**config.mk**
```make
export PLATFORM = asap7
export DESIGN_NAME = timer_dev_flat
export DESIGN_NICKNAME = d
export VERILOG_FILES = /design/src/rtl/timer_dev_pkg.sv /design/src/rtl/timer_dev_if.sv /design/src/rtl/timer_dev_prescaler.sv /design/src/rtl/timer_dev.sv /design/src/flat_wrapper.sv
export SDC_FILE = /design/constraint.sdc
export NUM_CORES = 1
export LEC_CHECK = 0
export BUFFER_PORTS_ARGS = -buffer_cell BUFx4_ASAP7_75t_R
export CAP_MARGIN = 20
export CELL_PAD_IN_SITES_DETAIL_PLACEMENT = 1
export CELL_PAD_IN_SITES_GLOBAL_PLACEMENT = 1
export CORE_MARGIN = 1
export CORE_UTILIZATION = 45
export CORNER = BC
export CTS_BUF_LIST = BUFx8_ASAP7_75t_R
export CTS_CLUSTER_SIZE = 30
export DETAILED_ROUTE_END_ITERATION = 8
export PLACE_DENSITY_LB_ADDON = 0.1
export SLEW_MARGIN = 15
export SYNTH_ARGS = -nofsm -noshare
export SYNTH_HDL_FRONTEND = slang
export SYNTH_SLANG_ARGS = --single-unit
```
**constraint.sdc**
```tcl
# times in ps, capacitances in fF
create_clock -name clk_i -period 620 [get_ports clk_i]
set_input_delay 31 -clock clk_i [delete_from_list [all_inputs] [get_ports clk_i]]
set_output_delay 31 -clock clk_i [all_outputs]
set_load 2 [all_outputs]
```
**src/rtl/timer_dev_pkg.sv**
```systemverilog
// Shared definitions for the timer device: register offsets, CTRL field
// positions, MODE encodings and the FSM state encoding. The bus bridge
// imports the same offsets.
package timer_dev_pkg;

    localparam logic [1:0] OFF_CTRL     = 2'd0;
    localparam logic [1:0] OFF_PRESET   = 2'd1;
    localparam logic [1:0] OFF_COUNT    = 2'd2;
    localparam logic [1:0] OFF_PRESCALE = 2'd3;

    localparam int CTRL_EN_BIT   = 0;
    localparam int CTRL_MODE_LSB = 1;
    localparam int CTRL_IM_BIT   = 3;

    localparam logic [1:0] MODE_ONESHOT = 2'b00;
    localparam logic [1:0] MODE_RELOAD  = 2'b01;

    typedef enum logic [1:0] {
        ST_IDLE = 2'd0,
        ST_LOAD = 2'd1,
        ST_CNT  = 2'd2,
        ST_INT  = 2'd3
    } state_e;

    // Field order matches the CTRL bit layout, so a cast from wdata[3:0] works.
    typedef struct packed {
        logic       im;
        logic [1:0] mode;
        logic       en;
    } ctrl_t;

endpackage

```
**src/rtl/timer_dev_if.sv**
```systemverilog
// Device-bus port between the system bridge (master) and the timer (slave).
interface timer_dev_if;
    logic [1:0]  dev_addr;
    logic        dev_we;
    logic [31:0] dev_wdata;
    logic [31:0] dev_rdata;

    modport master (output dev_addr, output dev_we, output dev_wdata, input dev_rdata);
    modport slave  (input dev_addr, input dev_we, input dev_wdata, output dev_rdata);
endinterface

```
**src/rtl/timer_dev_prescaler.sv**
```systemverilog
// Count tick generator for the timer. Only built when TIMER_PRESCALE_EN is
// defined; tick_o fires once every (prescale_i+1) cycles after clear_i drops.
`ifdef TIMER_PRESCALE_EN
module timer_dev_prescaler #(
    parameter int W = 16
) (
    input  logic         clk_i,
    input  logic         rst_ni,
    input  logic         clear_i,
    input  logic [W-1:0] prescale_i,
    output logic         tick_o
);

    logic [W-1:0] cnt_q, cnt_d;

    // >= rather than == so a PRESCALE write lowering the limit cannot strand the counter.
    always_comb begin
        tick_o = (cnt_q >= prescale_i);
        cnt_d  = cnt_q + 1'b1;
        if (clear_i || tick_o) cnt_d = '0;
    end

    // Prescale counter register.
    always_ff @(posedge clk_i or negedge rst_ni) begin
        if (!rst_ni) cnt_q <= '0;
        else         cnt_q <= cnt_d;
    end

endmodule
`endif

```
**src/rtl/timer_dev.sv**
```systemverilog
// Memory-mapped countdown timer with one-shot and auto-reload interrupts.
// Optional prescaler on offset 3 is enabled by defining TIMER_PRESCALE_EN.
//
// state | meaning
// IDLE  | timer stopped, waiting for EN
// LOAD  | COUNT <= PRESET
// CNT   | counting down; COUNT==0 moves to INT
// INT   | terminal count; one-shot holds until CTRL/PRESET write, reload lasts one cycle
module timer_dev
    import timer_dev_pkg::*;
#(
    parameter int CNT_W      = 32,
    parameter int PRESCALE_W = 16
) (
    input  logic       clk_i,
    input  logic       rst_ni,
    timer_dev_if.slave bus,
    output logic       irq_o
);

    if (CNT_W < 1 || CNT_W > 32 || PRESCALE_W < 1 || PRESCALE_W > 32) begin : g_bad_param
        $error("timer_dev: CNT_W and PRESCALE_W must be within 1..32");
    end

    state_e           state_q, state_d;
    ctrl_t            ctrl_q, ctrl_d;
    logic [CNT_W-1:0] preset_q, preset_d;
    logic [CNT_W-1:0] count_q, count_d;
    logic             irq_q, irq_d;

    logic ctrl_we, preset_we, en_sw, im_sw, reload_mode, cnt_zero, tick;
    logic load_cnt, dec_cnt, hw_clr_en;

    // A CTRL store acts on the FSM in the same edge it lands, so the bus value
    // is looked at ahead of the register.
    assign ctrl_we     = bus.dev_we && (bus.dev_addr == OFF_CTRL);
    assign preset_we   = bus.dev_we && (bus.dev_addr == OFF_PRESET);
    assign en_sw       = ctrl_we ? bus.dev_wdata[CTRL_EN_BIT] : ctrl_q.en;
    assign im_sw       = ctrl_we ? bus.dev_wdata[CTRL_IM_BIT] : ctrl_q.im;
    assign reload_mode = (ctrl_q.mode == MODE_RELOAD);
    assign cnt_zero    = (count_q == '0);

`ifdef TIMER_PRESCALE_EN
    logic [PRESCALE_W-1:0] prescale_q;
    logic                  prescale_we;

    assign prescale_we = bus.dev_we && (bus.dev_addr == OFF_PRESCALE);

    // PRESCALE register.
    always_ff @(posedge clk_i or negedge rst_ni) begin
        if (!rst_ni)          prescale_q <= '0;
        else if (prescale_we) prescale_q <= bus.dev_wdata[PRESCALE_W-1:0];
    end

    timer_dev_prescaler #(.W(PRESCALE_W)) u_prescaler (
        .clk_i      (clk_i),
        .rst_ni     (rst_ni),
        .clear_i    ((state_q == ST_IDLE) || (state_q == ST_LOAD)),
        .prescale_i (prescale_q),
        .tick_o     (tick)
    );
`else
    assign tick = 1'b1;
`endif

    // FSM state register.
    always_ff @(posedge clk_i or negedge rst_ni) begin
        if (!rst_ni) state_q <= ST_IDLE;
        else         state_q <= state_d;
    end

    // FSM next-state logic.
    always_comb begin
        state_d = state_q;
        unique case (state_q)
            ST_IDLE: if (en_sw) state_d = ST_LOAD;
            ST_LOAD: state_d = en_sw ? ST_CNT : ST_IDLE;
            ST_CNT: begin
                if (!en_sw)        state_d = ST_IDLE;
                else if (cnt_zero) state_d = ST_INT;
            end
            ST_INT: begin
                // One-shot has already dropped EN, so only a register store releases it.
                if (reload_mode)                 state_d = en_sw ? ST_LOAD : ST_IDLE;
                else if (ctrl_we || preset_we)   state_d = ST_IDLE;
            end
            default: state_d = ST_IDLE;
        endcase
    end

    // FSM outputs: datapath strobes and the next irq value.
    always_comb begin
        load_cnt  = (state_q == ST_LOAD) && (state_d == ST_CNT);
        dec_cnt   = (state_q == ST_CNT) && (state_d == ST_CNT) && tick && !cnt_zero;
        hw_clr_en = (state_q == ST_CNT) && (state_d == ST_INT) && !reload_mode;
        irq_d     = (state_d == ST_INT) && im_sw;
    end

    // Register next values; a software CTRL store overrides the hardware EN clear.
    always_comb begin
        ctrl_d = ctrl_q;
        if (hw_clr_en) ctrl_d.en = 1'b0;
        if (ctrl_we)   ctrl_d = ctrl_t'(bus.dev_wdata[CTRL_IM_BIT:CTRL_EN_BIT]);

        preset_d = preset_we ? bus.dev_wdata[CNT_W-1:0] : preset_q;

        count_d = count_q;
        if (load_cnt)     count_d = preset_q;
        else if (dec_cnt) count_d = count_q - 1'b1;
    end

    // CTRL, PRESET, COUNT and irq registers.
    always_ff @(posedge clk_i or negedge rst_ni) begin
        if (!rst_ni) begin
            ctrl_q   <= '0;
            preset_q <= '0;
            count_q  <= '0;
            irq_q    <= 1'b0;
        end else begin
            ctrl_q   <= ctrl_d;
            preset_q <= preset_d;
            count_q  <= count_d;
            irq_q    <= irq_d;
        end
    end

    assign irq_o = irq_q;

    // Side-effect-free read mux.
    always_comb begin
        bus.dev_rdata = '0;
        unique case (bus.dev_addr)
            OFF_CTRL:     bus.dev_rdata = 32'(ctrl_q);
            OFF_PRESET:   bus.dev_rdata = 32'(preset_q);
            OFF_COUNT:    bus.dev_rdata = 32'(count_q);
`ifdef TIMER_PRESCALE_EN
            OFF_PRESCALE: bus.dev_rdata = 32'(prescale_q);
`else
            OFF_PRESCALE: bus.dev_rdata = '0;
`endif
            default:      bus.dev_rdata = '0;
        endcase
    end

endmodule

```
**src/flat_wrapper.sv**
```systemverilog
// flat-port wrapper written by rule: the top's interface ports become plain ports
module timer_dev_flat import timer_dev_pkg::*;
#(
    parameter int CNT_W      = 32,
    parameter int PRESCALE_W = 16
)
  (clk_i, rst_ni, irq_o, bus_dev_addr, bus_dev_we, bus_dev_wdata, bus_dev_rdata);
  timer_dev_if bus_i ();
  input  logic clk_i;
  input  logic rst_ni;
  output logic irq_o;
  input wire logic [$bits(bus_i.dev_addr)-1:0] bus_dev_addr;
  input wire logic [$bits(bus_i.dev_we)-1:0] bus_dev_we;
  input wire logic [$bits(bus_i.dev_wdata)-1:0] bus_dev_wdata;
  output wire logic [$bits(bus_i.dev_rdata)-1:0] bus_dev_rdata;
  assign bus_i.dev_addr = bus_dev_addr;
  assign bus_i.dev_we = bus_dev_we;
  assign bus_i.dev_wdata = bus_dev_wdata;
  assign bus_dev_rdata = bus_i.dev_rdata;
  timer_dev #(.CNT_W(CNT_W), .PRESCALE_W(PRESCALE_W)) u_core (.clk_i(clk_i), .rst_ni(rst_ni), .bus(bus_i), .irq_o(irq_o));
endmodule
```
=== Yosys cells after proc, flatten, opt, wreduce, memory -nomap -nowiden ===
Index checks and enable logic that the tools add are counted.

* Add/subtract/negate cells: 1
* $mul: 0
* Div/mod/pow operators: 0
* Order comparisons: 0
* Eq/ne operators: 9
* Shift-type cells: 0
* Mux-type cells: 15
* Bitwise operators: 0
* Reduce and logical (&&, ||, !) cells: 16

{| class="wikitable"
|+ Operator list
! cell !! count
|-
| $pmux W32 S4 || 1
|-
| $mux W32 || 2
|-
| $logic_not A32 Y1 || 1
|-
| $sub A32 B1 Y32 const B || 1
|-
| $eq A2 B2 Y1 const B || 6
|-
| $mux W2 || 6
|-
| $logic_and A1 B1 Y1 || 8
|-
| $pmux W2 S4 || 1
|-
| $eq A2 B1 Y1 const B || 3
|-
| $mux W1 || 5
|-
| $logic_not A2 Y1 || 2
|-
| $reduce_bool A2 Y1 || 2
|-
| $logic_not A1 Y1 || 2
|-
| $logic_or A1 B1 Y1 || 1
|}

* Register bits after elaboration: 71
* Latch bits: 0
* Memory bits (writable): 0
* Memory bits (read-only): 0
* Input port bits: 37
* Output and inout bits: 33
* Logic and storage cells: 48
* Memories: 0

=== Logic depth before layout (Yosys ltp) ===
Gate-level depths: netlist (run 1).

* Depth after elaboration: 11
* Gate-level depth with buffers: 9
* Depth with buffers taken out: 6

=== Least setup slack after synthesis (run 1) ===
OpenSTA, ideal clock, no wires.

* Kind: reg-to-reg
* From: reg u_core.count_q[1]
* To: reg u_core.count_q[22]
* Setup time: 14.7 ps
* Data arrival time: 209.3 ps
* Data required time: 605.3 ps
* Setup slack: 396.0 ps
* Stages on the path, launching flop included: 9
* Path buffers: 2
* Period minus slack after synthesis: 224.0 ps
* Cell sequence: DFFASRHQNx1 -> AND5x2 -> AND4x2 -> NAND3x1 -> AO21x1 -> BUFx6f -> BUFx16f -> NAND2x1 -> AO22x2

* Longest elaborated chain between the ends: 8
* Elaborated cells on any way between the ends: 13
* Those cells by class: add/sub (1); eq/ne (1); mux (5); reduce/logical (6)

{| class="wikitable"
|+ RTL lines
! element !! line !! text
|-
| start, declared || timer_dev.sv:28 || <nowiki>logic [CNT_W-1:0] count_q, count_d;</nowiki>
|-
| start signal, assigned || timer_dev.sv:122 || <nowiki>count_q <= count_d;</nowiki>
|-
| $logic_not A32 Y1 || timer_dev.sv:41 || <nowiki>assign cnt_zero = (count_q == '0);</nowiki>
|-
| $mux W2 || timer_dev.sv:80 || <nowiki>else if (cnt_zero) state_d = ST_INT;</nowiki>
|-
| $mux W2 || timer_dev.sv:79 || <nowiki>if (!en_sw) state_d = ST_IDLE;</nowiki>
|-
| $pmux W2 S4 || timer_dev.sv:75 || <nowiki>unique case (state_q)</nowiki>
|-
| $eq A2 B2 Y1 || timer_dev.sv:93, timer_dev.sv:94 ||
|-
| $logic_and A1 B1 Y1 (2 in series) || timer_dev.sv:94 || <nowiki>dec_cnt = (state_q == ST_CNT) && (state_d == ST_CNT) && tick && !cnt_zero;</nowiki>
|-
| $reduce_bool A2 Y1 (no line) || -- ||
|}

Several ways; a longest one is shown, not always the timed one. The select of a mux whose other input is x is not followed.
A chain may end at the register's enable or synchronous reset.

=== Worst setup path after layout (run 1) ===
* From: reg u_core.ctrl_q[0] in the netlist's numbering
* To: reg u_core.count_q[0]

* Longest elaborated chain between the ends: 8
* Elaborated cells on any way between the ends: 13
* Those cells by class: eq/ne (1); mux (8); reduce/logical (4)

{| class="wikitable"
|+ RTL lines
! element !! line !! text
|-
| start, declared || timer_dev.sv:26 || <nowiki>ctrl_t ctrl_q, ctrl_d;</nowiki>
|-
| start signal, assigned || timer_dev.sv:120 || <nowiki>ctrl_q <= ctrl_d;</nowiki>
|-
| $mux W1 * || timer_dev.sv:38 || <nowiki>assign en_sw = ctrl_we ? bus.dev_wdata[CTRL_EN_BIT] : ctrl_q.en;</nowiki>
|-
| $mux W1 || timer_dev.sv:84 || <nowiki>if (reload_mode) state_d = en_sw ? ST_LOAD : ST_IDLE;</nowiki>
|-
| $mux W2 || timer_dev.sv:84 ||
|-
| $pmux W2 S4 * || timer_dev.sv:75 ||
|-
| $eq A2 B2 Y1 * || timer_dev.sv:93, timer_dev.sv:94 ||
|-
| $logic_and A1 B1 Y1 (2 in series) || timer_dev.sv:94 ||
|-
| $reduce_bool A2 Y1 (no line) || -- ||
|}

Every way passes the cells marked *; elsewhere a longest branch is shown, timed or not.

==> metrics.txt, run 1 <==
row count 43; layout cell share with drive strength beyond 1 23.5%; ant diodes 0; clock sinks 71; Worst path max stage delay 103 ps; worst skew pair latency around 42 ps; Cells after Synth 445; busiest grt layer M2; vias in the first global route 4527; synthesis-stage register bit count 71; vias per inst just over 7; fin. max-slew vios 0; Routed WL per cell 2.11 um; remaining antenna violation count 0; Critical Path RT 647 ps; cts repair resizes 0; Clock transition at path regs 13 ps; Post-CTS Setup Inserts 0; status finished, final reports clean; synth-to-layout area growth 18.9%; GR Layer Usage M2 21.7%; Max Fclk approximately 2900 MHz; Initial Utilization 46.4%; Sum Neg Setup Slack 0 ps; placed insts 640; Arrival @ worst endpoint 372 ps; Core ar. 137 um2; unrepaired setup endpoints after global routing no; crit start category register; gr ovfl total 0; GRT Util Overall 9.11%; filler instances 969; hold_ws ~1.2 ps; DR iter-0 viols between 100 and 150; fin cells 656; area leader, netlist DFFASRHQNx1; Synth warnings 1; routed vias 4651; H-tree Lvls 3; Slowest-stage cell, CP AO21x2; CP Capture Type register; WS Path Type reg -> reg; mean post-synth cell area 0.143 um2; fin crit period 346 ps; # hold bufs at CTS 0; M4 usage about 2.3%; Worst-Margin Slew between 200 and 250 ps; DRC 0; first-pass GRT wire length 2250 um; Net count, final 602; max cap viols 0; DR pass1 iterations 3; root buf cell BUFx8; routed wire length 1390 um; chip height 13.9 um; Die Area 193 um2; port bufs 69; Final Cycle Share 55.8%; Worst Path Max Fanout 61; LEAKAGE 0.0367 uW; HP Class in -> async; Final GP Congestion 0.539; endpoints failing setup 0; post-synth top area share 42.3%; synthesized cell area 63.7 um2; Rel. slew slack 30.1%; final core occ 55.2%; CTS tree built; register area share after synthesis between 40% and 50%; Area contributors post-synth DFFASRHQNx1 (42%), AO21x1 (11%), OAI22x1 (8.2%); pwr dens ~9000 mW/mm2; DP HPWL 958 um; Final Hold Violating Endpoints 0; die width 13.9 um; M3 Track Usage GR 17.5%; CP Cell Sequence INVx1, OA31x2, OA21x2, AO21x2, OA211x2, AOI21x1; largest net degree at the start of global routing 72; Ports 70; Final Skew 2.73 ps; CTS max path bufs 2; Netlist cell types 35; maximum VDD drop 2530 uV; TritonCTS Buffers 9
## flip-flops by register name, summed over array words and instances, names as in the netlist
register and flops:
u_core.count_q 32, u_core.preset_q 32, u_core.ctrl_q 4, u_core.state_q 2
u_core.irq_o 1
## power by group
group	total (uW)	internal, uW	switching, uW
logic	243	124	119
clock network	143	72.0	71.3
registers	297	218	78.7
total	683	414	269
## critical path: cells and delay by family (launching register included)
kind	cells	cell delay [ps]
AO/OA/AOI/OAI	5	276
buffers and inverters	1	7
flip-flops	1	43
## stage by stage
step | setup WS (ps) | area [um2] | total power, uW
3_5_place_dp | 250 | 73.6 | 542
4_1_cts | 264 | 75.7 | 686
5_1_grt | 258 | 75.7 | 708
3_3_place_gp | 257 | 73.1 | 534
6_report | 274 | 75.7 | 683
2_1_floorplan | 396 | 66.7 | 498
## Yosys cell counts
master	instances
TIEHIx1	1
AO21x2	1
AND2x2	14
INVx2	2
NAND2x1	8
AOI21x1	14
OAI21x1	20
OR2x2	3
DFFASRHQNx1	71
AO32x1	2
BUFx2	20
AO21x1	80
AND4x2	4
AO22x1	15
INVx1	42
AND3x1	16
AO22x2	2
OR5x1	1
OA211x2	4
OA31x2	1
OAI22x1	36
AOI22x1	3
AND2x4	1
AND5x2	2
OR3x1	2
BUFx6f	8
AO31x2	1
NAND3x1	1
AND5x1	4
OA21x2	8
BUFx3	5
NOR2x1	41
BUFx16f	1
OR4x1	1
AND4x1	10
## kinds of logic after synthesis
logic type | synth area share [%]
other | 0.0687
AND/OR/NAND/NOR | 16.3
flip-flops | 42.3
buffers and inverters | 8.38
AO/OA/AOI/OAI | 32.9
## per-layer routing
layer	routed length (um)	up-vias	share of wire, %
M2	572	2638	41
M4	98	49	7.1
M7	0	-	0
M1	-	1751	-
M6	0	0	0
M3	666	213	48
M5	47	0	3.4
## cells in the final DEF (no fill, tap or decap), types with 10 or more instances in the layout
cell         Yosys  routed
OAI21x1         20      20
NOR2x1          41      41
OAI22x1         36      36
BUFx4            0      69
AND2x2          14      14
AO22x1          15      15
AND4x1          10      10
DFFASRHQNx1     71      71
AO21x1          80      79
TIEHIx1          1      71
AOI21x1         14      14
AND3x1          16      15
INVx1           42      42
## final cells by class
cell class	instances	area, um2	area share, %
clock inverter	7	0.569	0.751
clock buffer	9	1.57	2.08
inverter	44	1.95	2.58
tie	71	3.11	4.10
tap	86	2.51	3.31
multi-input combinational	295	31.4	41.5
sequential	71	26.9	35.5
timing repair buffer	73	7.68	10.1
## worst paths after layout
kind                                                        end  slack [ps]                           start  depth (start not counted)
worst min register to register   u_core.count_q[31]$_DFFE_PN0P_          44  u_core.count_q[31]$_DFFE_PN0P_                          1
worst max register to register    u_core.count_q[0]$_DFFE_PN0P_         274    u_core.ctrl_q[0]$_DFFE_PN0P_                          6
min in group clk_i              u_core.preset_q[15]$_DFFE_PN0P_           7               bus_dev_wdata[15]                          2
max in group asynchronous        u_core.preset_q[5]$_DFFE_PN0P_         567                          rst_ni                          1
worst min-delay path             u_core.preset_q[2]$_DFFE_PN0P_           1                          rst_ni                          1
worst max-delay path              u_core.count_q[0]$_DFFE_PN0P_         274    u_core.ctrl_q[0]$_DFFE_PN0P_                          6
(Power assumes the default switching activity.)
==> inputs of run 2 (changes only) <==
ABC_AREA = 1   (was default)
clock period = 340 ps   (was 620 ps; I/O delays follow)
==> run 2 against run 1 <==
  * The run now ends with negative hold slack unresolved
  * Critical path depth is 4 higher
  * Global-route usage is 0.36 points higher
  * Sequential power grew 81%
  * Sequential share of layout area is 2.9 points lower
  * Cell count up 16%
  * Largest power group is now combinational logic
  * Worst setup slack worse by 210 ps
  * Power increased by 130%
  * Die area grew 8.6%
  * Clock-buffer cell count unchanged
  * Largest cell class unchanged
  * Register-to-register slack worse by 210 ps
  * Core utilization is 0.43 points lower
==> metrics.txt, run 2 <==
ant diodes 0 (unchanged); cell repeated most along the worst path NOR2x2; cts repair resizes 0 (unchanged); Final GP Congestion 0.517 (-4.1%); Adder-Cell Fraction of Synth Area 0% (unchanged); root buf cell BUFx8; Core ar. 151 um2 (+9.9%); layout cell share with drive strength beyond 1 19.8% (-3.7 points); Seq pwr share 34.8% (-8.7 points); Worst path max stage delay 49 ps (-54 ps); Crit. Startpoint u_core.count_q[0]$_DFFE_PN0P_; largest family of logic cells by synthesized area compound AO/OA/AOI/OAI gates; CP bufs+invs 1 (unchanged); fin crit period 272 ps (-74.0 ps); post-synth top area share 38.4% (-3.9 points); routed vias 5160 (+11%); Die Area 210 um2 (+8.6%); row count 45 (+4.7%); Netlist cell types 25 (-29%); Slowest-stage cell, CP DFFASRHQNx1; worst skew pair latency 41 ps (about the same); final instance area 82.6 um2 (+9.0%); fin cells 761 (+16%); status complete, but fails checks; vias per inst 6.78 (-4.4%); Final Hold Violating Endpoints 1 (+1); ys async rst share 100% (unchanged); routed wire length 1570 um (+13%); GRT Util Overall 9.47% (+0.36 points); commonest non-fill, non-tap cell in the layout INVx1; Post-CTS Setup Inserts 0 (unchanged); Rel. slew slack 51.2% (+21 points); Initial Utilization 46.5% (+0.090 points); synthesis-stage register bit count 71 (unchanged); clock sinks 71 (unchanged); CP Cell Sequence NAND2x2, NOR2x2, NAND2x2, NOR2x2, AOI21x1, OAI21x1, NOR2x2, BUFx3, NOR2x1, AOI21x1; H-tree Lvls 3 (unchanged); maximum VDD drop 3700 uV (+46%); CTS tree built; largest net degree at the start of global routing 72 (unchanged); Top Metal Used M5; Synth warnings 1 (unchanged); placed cell area 81.0 um2 (+10%); Net count, final 709 (+18%); hold_ws -3.20 ps (-4.38 ps); remaining antenna violation count 0 (unchanged); dominant synthesized flop cell DFFASRHQNx1; Final Skew 2.39 ps (-0.334 ps); placed insts 751 (+17%); fin. max-slew vios 0 (unchanged); Worst Path Max Fanout 23 (-62%); Top Registers u_core.count_q: 32 flops, u_core.preset_q: 32 flops, u_core.ctrl_q: 4 flops; die width 14.5 um (+4.2%); post-synthesis simple-gate area fraction 24.9% (+8.6 points); Critical Path RT 366 ps (-281 ps); DR iter-0 viols 91 (-26%); Cells after Synth 547 (+23%); TritonCTS Buffers 9 (unchanged); count leader, synth INVx1; first-pass GRT wire length 2540 um (+13%); crit-path leading delay family simple AND/OR/NAND/NOR gates; Ports 70 (unchanged); Setup WS pre-CTS 71.4 ps (-179 ps); gr ovfl total 0 (unchanged); worst flop-to-flop path startpoint u_core.count_q[0]$_DFFE_PN0P_; Final Cycle Share 79.9% (+24 points); area leader, netlist DFFASRHQNx1; synthesized cell area 70.1 um2 (+10%); synth-to-layout area growth 17.8%; sw frac 42.2% (+2.8 points); Clock transition at path regs 11 ps (-2 ps); HP Class in -> async; CTS max path bufs 2 (unchanged); DP HPWL 1080 um (+13%); Max Fclk 3680 MHz (+27%); Worst-Margin Slew 156 ps (-67.7 ps); Arrival @ worst endpoint 298 ps (-75 ps); DR pass1 iterations 3 (unchanged); WS Path Type reg -> reg; xor/xnor cell area share of the yosys netlist 2.52% (+2.5 points); most frequent cells in the layout INVx1 (87), DFFASRHQNx1 (71), TIEHIx1 (71); pwr dens 18700 mW/mm2 (+110%); Final Worst Setup Slack 68.4 ps (-206 ps); DRC 0 (unchanged); LEAKAGE 0.0403 uW (+9.9%); final core occ 54.7% (-0.43 points); Sum Neg Setup Slack 0 ps (unchanged); Internal Power 893 uW (+120%); worst r2r path cells 10 (+4); Routed WL per cell 2.06 um (-2.5%); Comb pwr share 50.6% (+15 points); unrepaired setup endpoints after global routing no; endpoints failing setup 0 (unchanged); Post-synth top cells INVx1 (86), DFFASRHQNx1 (71), NAND2x1 (67); chip height 14.5 um (+4.2%); filler instances 1120 (+16%); mean post-synth cell area 0.128 um2 (-10%); vias in the first global route 5174 (+14%); crit start category register; # hold bufs at CTS 0 (unchanged); wire length on M3 776 um (+17%); M4 wire len 107 um (+9.2%); Stages on worst setup path 10 (+4); failing checks negative hold slack; clock share of power 14.6% (-6.4 points); Switch Pwr 653 uW (+140%); wl on M2 633 um (+11%); register area share after synthesis 38.4% (-3.9 points); max cap viols 0 (unchanged); port bufs 69 (unchanged); compound-gate portion of the synthesized area 25.1% (-7.8 points); CP Capture Type register; Area contributors post-synth DFFASRHQNx1 (38%), NAND2x1 (8.4%), AO21x1 (6.2%)
==> run 2: cell count changes in the layout (fill, tap and decap cells not counted), sizes merged, moves of 12 or more <==
| cell | before | now |
|---|---|---|
| AND4 | 14 | 2 |
| AOI21 | 14 | 31 |
| INV | 51 | 90 |
| AO22 | 17 | 33 |
| OAI22 | 36 | 1 |
| AND3 | 16 | 38 |
| NAND2 | 8 | 71 |
| AO21 | 81 | 50 |
==> run 2: cells by family (layout without fill, tap and decap cells) <==
logic type                count (synthesis)  after routing
AOI/OAI and AO/OA                       161            161
and+or+nand+nor                         184            184
other                                     1             71
DFF                                      71             71
xor gates and xnor gates                 11             11
buffers and inverters                   119            173
==> run 2: area by class of cell <==
class	instances	area (um2)	share of cell area, %
tie	71	3.11	3.76
clock buffer	9	1.57	1.91
clock inverter	1	0.0437	0.0530
tap	90	2.62	3.18
timing repair buffer	74	7.54	9.13
multi-input combinational	356	36.8	44.6
inverter	89	3.94	4.77
sequential	71	26.9	32.6
==> run 2: worst paths after layout <==
kind                                                   end  slack [ps]
min in group clk_i          u_core.preset_q[8]$_DFFE_PN0P_           4
max reg2reg                 u_core.count_q[28]$_DFFE_PN0P_          68
max                         u_core.count_q[28]$_DFFE_PN0P_          68
min reg2reg                 u_core.count_q[15]$_DFFE_PN0P_          43
min                         u_core.preset_q[6]$_DFFE_PN0P_          -3
max in group asynchronous  u_core.preset_q[20]$_DFFE_PN0P_         302
==> run 2: worst reg2reg max path, delay by kind of cell (launching register included) <==
kind	cells	stage delay (ps)
compound gates	3	45
buf+inv	1	34
flops	1	49
simple gates	6	130
==> run 2: power by group through the flow <==
stage | registers [uW] | logic [uW] | clock network [uW]
after floorplan | 522 | 679 | 0
after global placement | 543 | 769 | 0
after detailed placement | 545 | 782 | 0
after CTS | 539 | 785 | 229
after global routing | 546 | 823 | 239
final | 539 | 782 | 226
==> run 2: stage by stage <==
stage | power (uW) | hold slack, ps
after floorplan | 1200 | 0.0965
after global placement | 1310 | 41.7
after detailed placement | 1330 | 42.3
after CTS | 1550 | 2.77
after global routing | 1610 | 2.37
final | 1550 | -3.20
==> run 2: layer usage <==
layer,vias to the layer above,track usage (%)
M1,1947,-
M2,2934,21.7
M3,223,19.1
M4,56,2.60
M5,0,2.81
M6,0,0
M7,-,0
==> inputs of run 3 (changes only) <==
clock period = 285 ps   (was 340 ps; I/O delays follow)
==> run 3 against run 2 <==
  * The flow now finishes without violations
  * Clock-buffer cell count grew 3
  * Sequential share of layout area fell by 1.2 points
  * Sequential power increased by 17%
  * Core utilization is 2.0 points higher
  * Worst hold slack improved by 4.7 ps
  * Cell count rose by 4.6%
  * Flip-flop and latch count stayed put
  * Via count rose by 2.1%
  * Register-to-register slack worse by 48 ps
  * Global-route usage grew 0.19 points
  * Die area unchanged
  * Clock skew rose by 0.67 ps
  * Largest cell class unchanged
==> metrics.txt, run 3 (synthesis gave the netlist of run 2 again) <==
synth-to-layout area growth 22.1%; TritonCTS Buffers 9 (unchanged); Final Cycle Share 92.8% (+13 points); WS Path Type reg -> reg; vias per inst 6.62 (-2.4%); root buf cell BUFx8; final instance area 85.7 um2 (+3.7%); row count 45 (unchanged); commonest non-fill, non-tap cell in the layout INVx1; pwr dens 22700 mW/mm2 (+21%); Critical Path RT 312 ps (-55 ps); M4 wire len 109 um (+1.9%); Max Fclk 3780 MHz (+2.7%); gr ovfl total 0 (unchanged); most frequent cells in the layout INVx1 (87), DFFASRHQNx1 (71), TIEHIx1 (71); endpoints failing setup 0 (unchanged); status finished, final reports clean; destination of the worst hold path u_core.ctrl_q[1]$_DFFE_PN0P_; clock sinks 71 (unchanged); final core occ 56.8% (+2.0 points); wl on M2 629 um (-0.63%); ant diodes 0 (unchanged); Pwr Total 1940 uW (+26%); hold depth 3; DRC 0 (unchanged); HP Class in -> reg; GRT Util Overall 9.66% (+0.19 points); Worst-Margin Slew 146 ps (-10.5 ps); CP Capture Type register; Sum Neg Setup Slack 0 ps (unchanged); R2R Path End u_core.count_q[5]$_DFFE_PN0P_; Final Skew 3.06 ps (+0.672 ps); chip height 14.5 um (unchanged); max cap viols 0 (unchanged); fin. max-slew vios 0 (unchanged); HP Start bus_dev_wdata[1]; H-tree Lvls 3 (unchanged); LEAKAGE 0.0427 uW (+6.0%); unrepaired setup endpoints after global routing no; fin crit period 265 ps (-7.12 ps); DR iter-0 viols 132 (+45%); layout cell share with drive strength beyond 1 23.8% (+4.0 points); largest net degree at the start of global routing 72 (unchanged); Rel. slew slack 54.5% (+3.3 points); worst skew pair latency 41 ps (about the same); Initial Utilization 46.5% (unchanged); remaining antenna violation count 0 (unchanged); Final Hold Violating Endpoints 0 (-1); DP HPWL 1130 um (+4.5%); placed cell area 81.9 um2 (+1.1%); CTS max path bufs 2 (unchanged); DR pass1 iterations 4 (+1); routed vias 5270 (+2.1%); crit start category register; worst r2r path cells 10 (unchanged); Ports 70 (unchanged); Arrival @ worst endpoint 291 ps (-7 ps); Routed WL per cell 2.04 um (-0.98%); Final GP Congestion 0.558 (+7.9%); first-pass GRT wire length 2590 um (+2.0%); routed wire length 1620 um (+3.6%); maximum VDD drop 4870 uV (+31%); Top Registers u_core.count_q: 32 flops, u_core.preset_q: 32 flops, u_core.ctrl_q: 4 flops; vias in the first global route 5272 (+1.9%); Clock transition at path regs 12 ps (about the same); Post-CTS Setup Inserts 0 (unchanged); Worst Path Max Fanout 15 (-35%); wire length on M3 829 um (+6.8%); die width 14.5 um (unchanged); port bufs 69 (unchanged); Core ar. 151 um2 (unchanged); reg2reg setup slack 20 ps (-48 ps); worst flop-to-flop path startpoint u_core.count_q[18]$_DFFE_PN0P_; CTS tree built; Die Area 210 um2 (unchanged); Net count, final 738 (+4.1%)
[run 3: cell count changes in the layout (fill, tap and decap cells not counted), sizes merged]
| cell | change |
|---|---|
| BUF | +32 |
| INV | +3 |
[run 3: stage by stage]
step / setup slack (ps) / hold slack [ps] / std cells
after floorplan: 50.1 / -2.65 / 617
after global placement: 33.7 / 41.8 / 760
after detailed placement: 27.4 / 42.1 / 760
after CTS: 24.2 / 0.0831 / 793
after global routing: 11.4 / 0.106 / 796
final: 20.5 / 1.52 / 796
[run 3: where the power goes]
group          internal, uW  switching, uW  total (uW)
Combinational           430            545         975
Sequential              514            117         631
Clock                   194            145         339
[run 3: layout make-up]
| cell class | count | area, um2 |
|---|---|---|
| clock inverter | 4 | 0.233 |
| fill | 1132 | 65.2 |
| inverter | 89 | 3.94 |
| tap | 90 | 2.62 |
| tie | 71 | 3.11 |
| clock buffer | 12 | 2.10 |
| multi-input combinational | 356 | 36.8 |
| timing repair buffer | 103 | 9.90 |
| sequential | 71 | 26.9 |
[run 3: worst max path at each step]
stage	from	to	slack, ps	cells after the start
after floorplan	u_core.count_q[18]$_DFFE_PN0P_	u_core.count_q[19]$_DFFE_PN0P_	50	10
after global placement	u_core.count_q[18]$_DFFE_PN0P_	u_core.count_q[10]$_DFFE_PN0P_	34	10
after detailed placement	u_core.count_q[18]$_DFFE_PN0P_	u_core.count_q[6]$_DFFE_PN0P_	27	10
after CTS	u_core.count_q[18]$_DFFE_PN0P_	u_core.count_q[5]$_DFFE_PN0P_	24	10
after global routing	u_core.count_q[18]$_DFFE_PN0P_	u_core.count_q[6]$_DFFE_PN0P_	11	10
final	u_core.count_q[18]$_DFFE_PN0P_	u_core.count_q[5]$_DFFE_PN0P_	20	10
[run 3: worst max-delay path, cell delays in order, from the launching register on]
cell and delay (ps):
DFFASRHQNx1 54, NAND2x1 18, NOR2x1 20, NAND2x1 24, NOR2x1 17, AOI21x1 12, OAI21x1 19, NOR2x2 30
BUFx6f 25, NOR2x1 13, AOI21x1 10
[run 3: routing by layer]
metal	vias up	GRT usage [%]	part of all wire, %
M1	2011	-	-
M4	58	2.06	6.7
M6	0	0	0
M5	0	3.20	3.3
M2	2962	21.4	39
M7	-	0	0
M3	239	20.3	51
[run 3: what timing repair did]
action / in CTS / in global routing
gates resized for setup: 0 / 0
hold buffers: 17 / 3
endpoints found under the hold margin: 19 / 3
endpoints found under the setup margin: 0 / 0
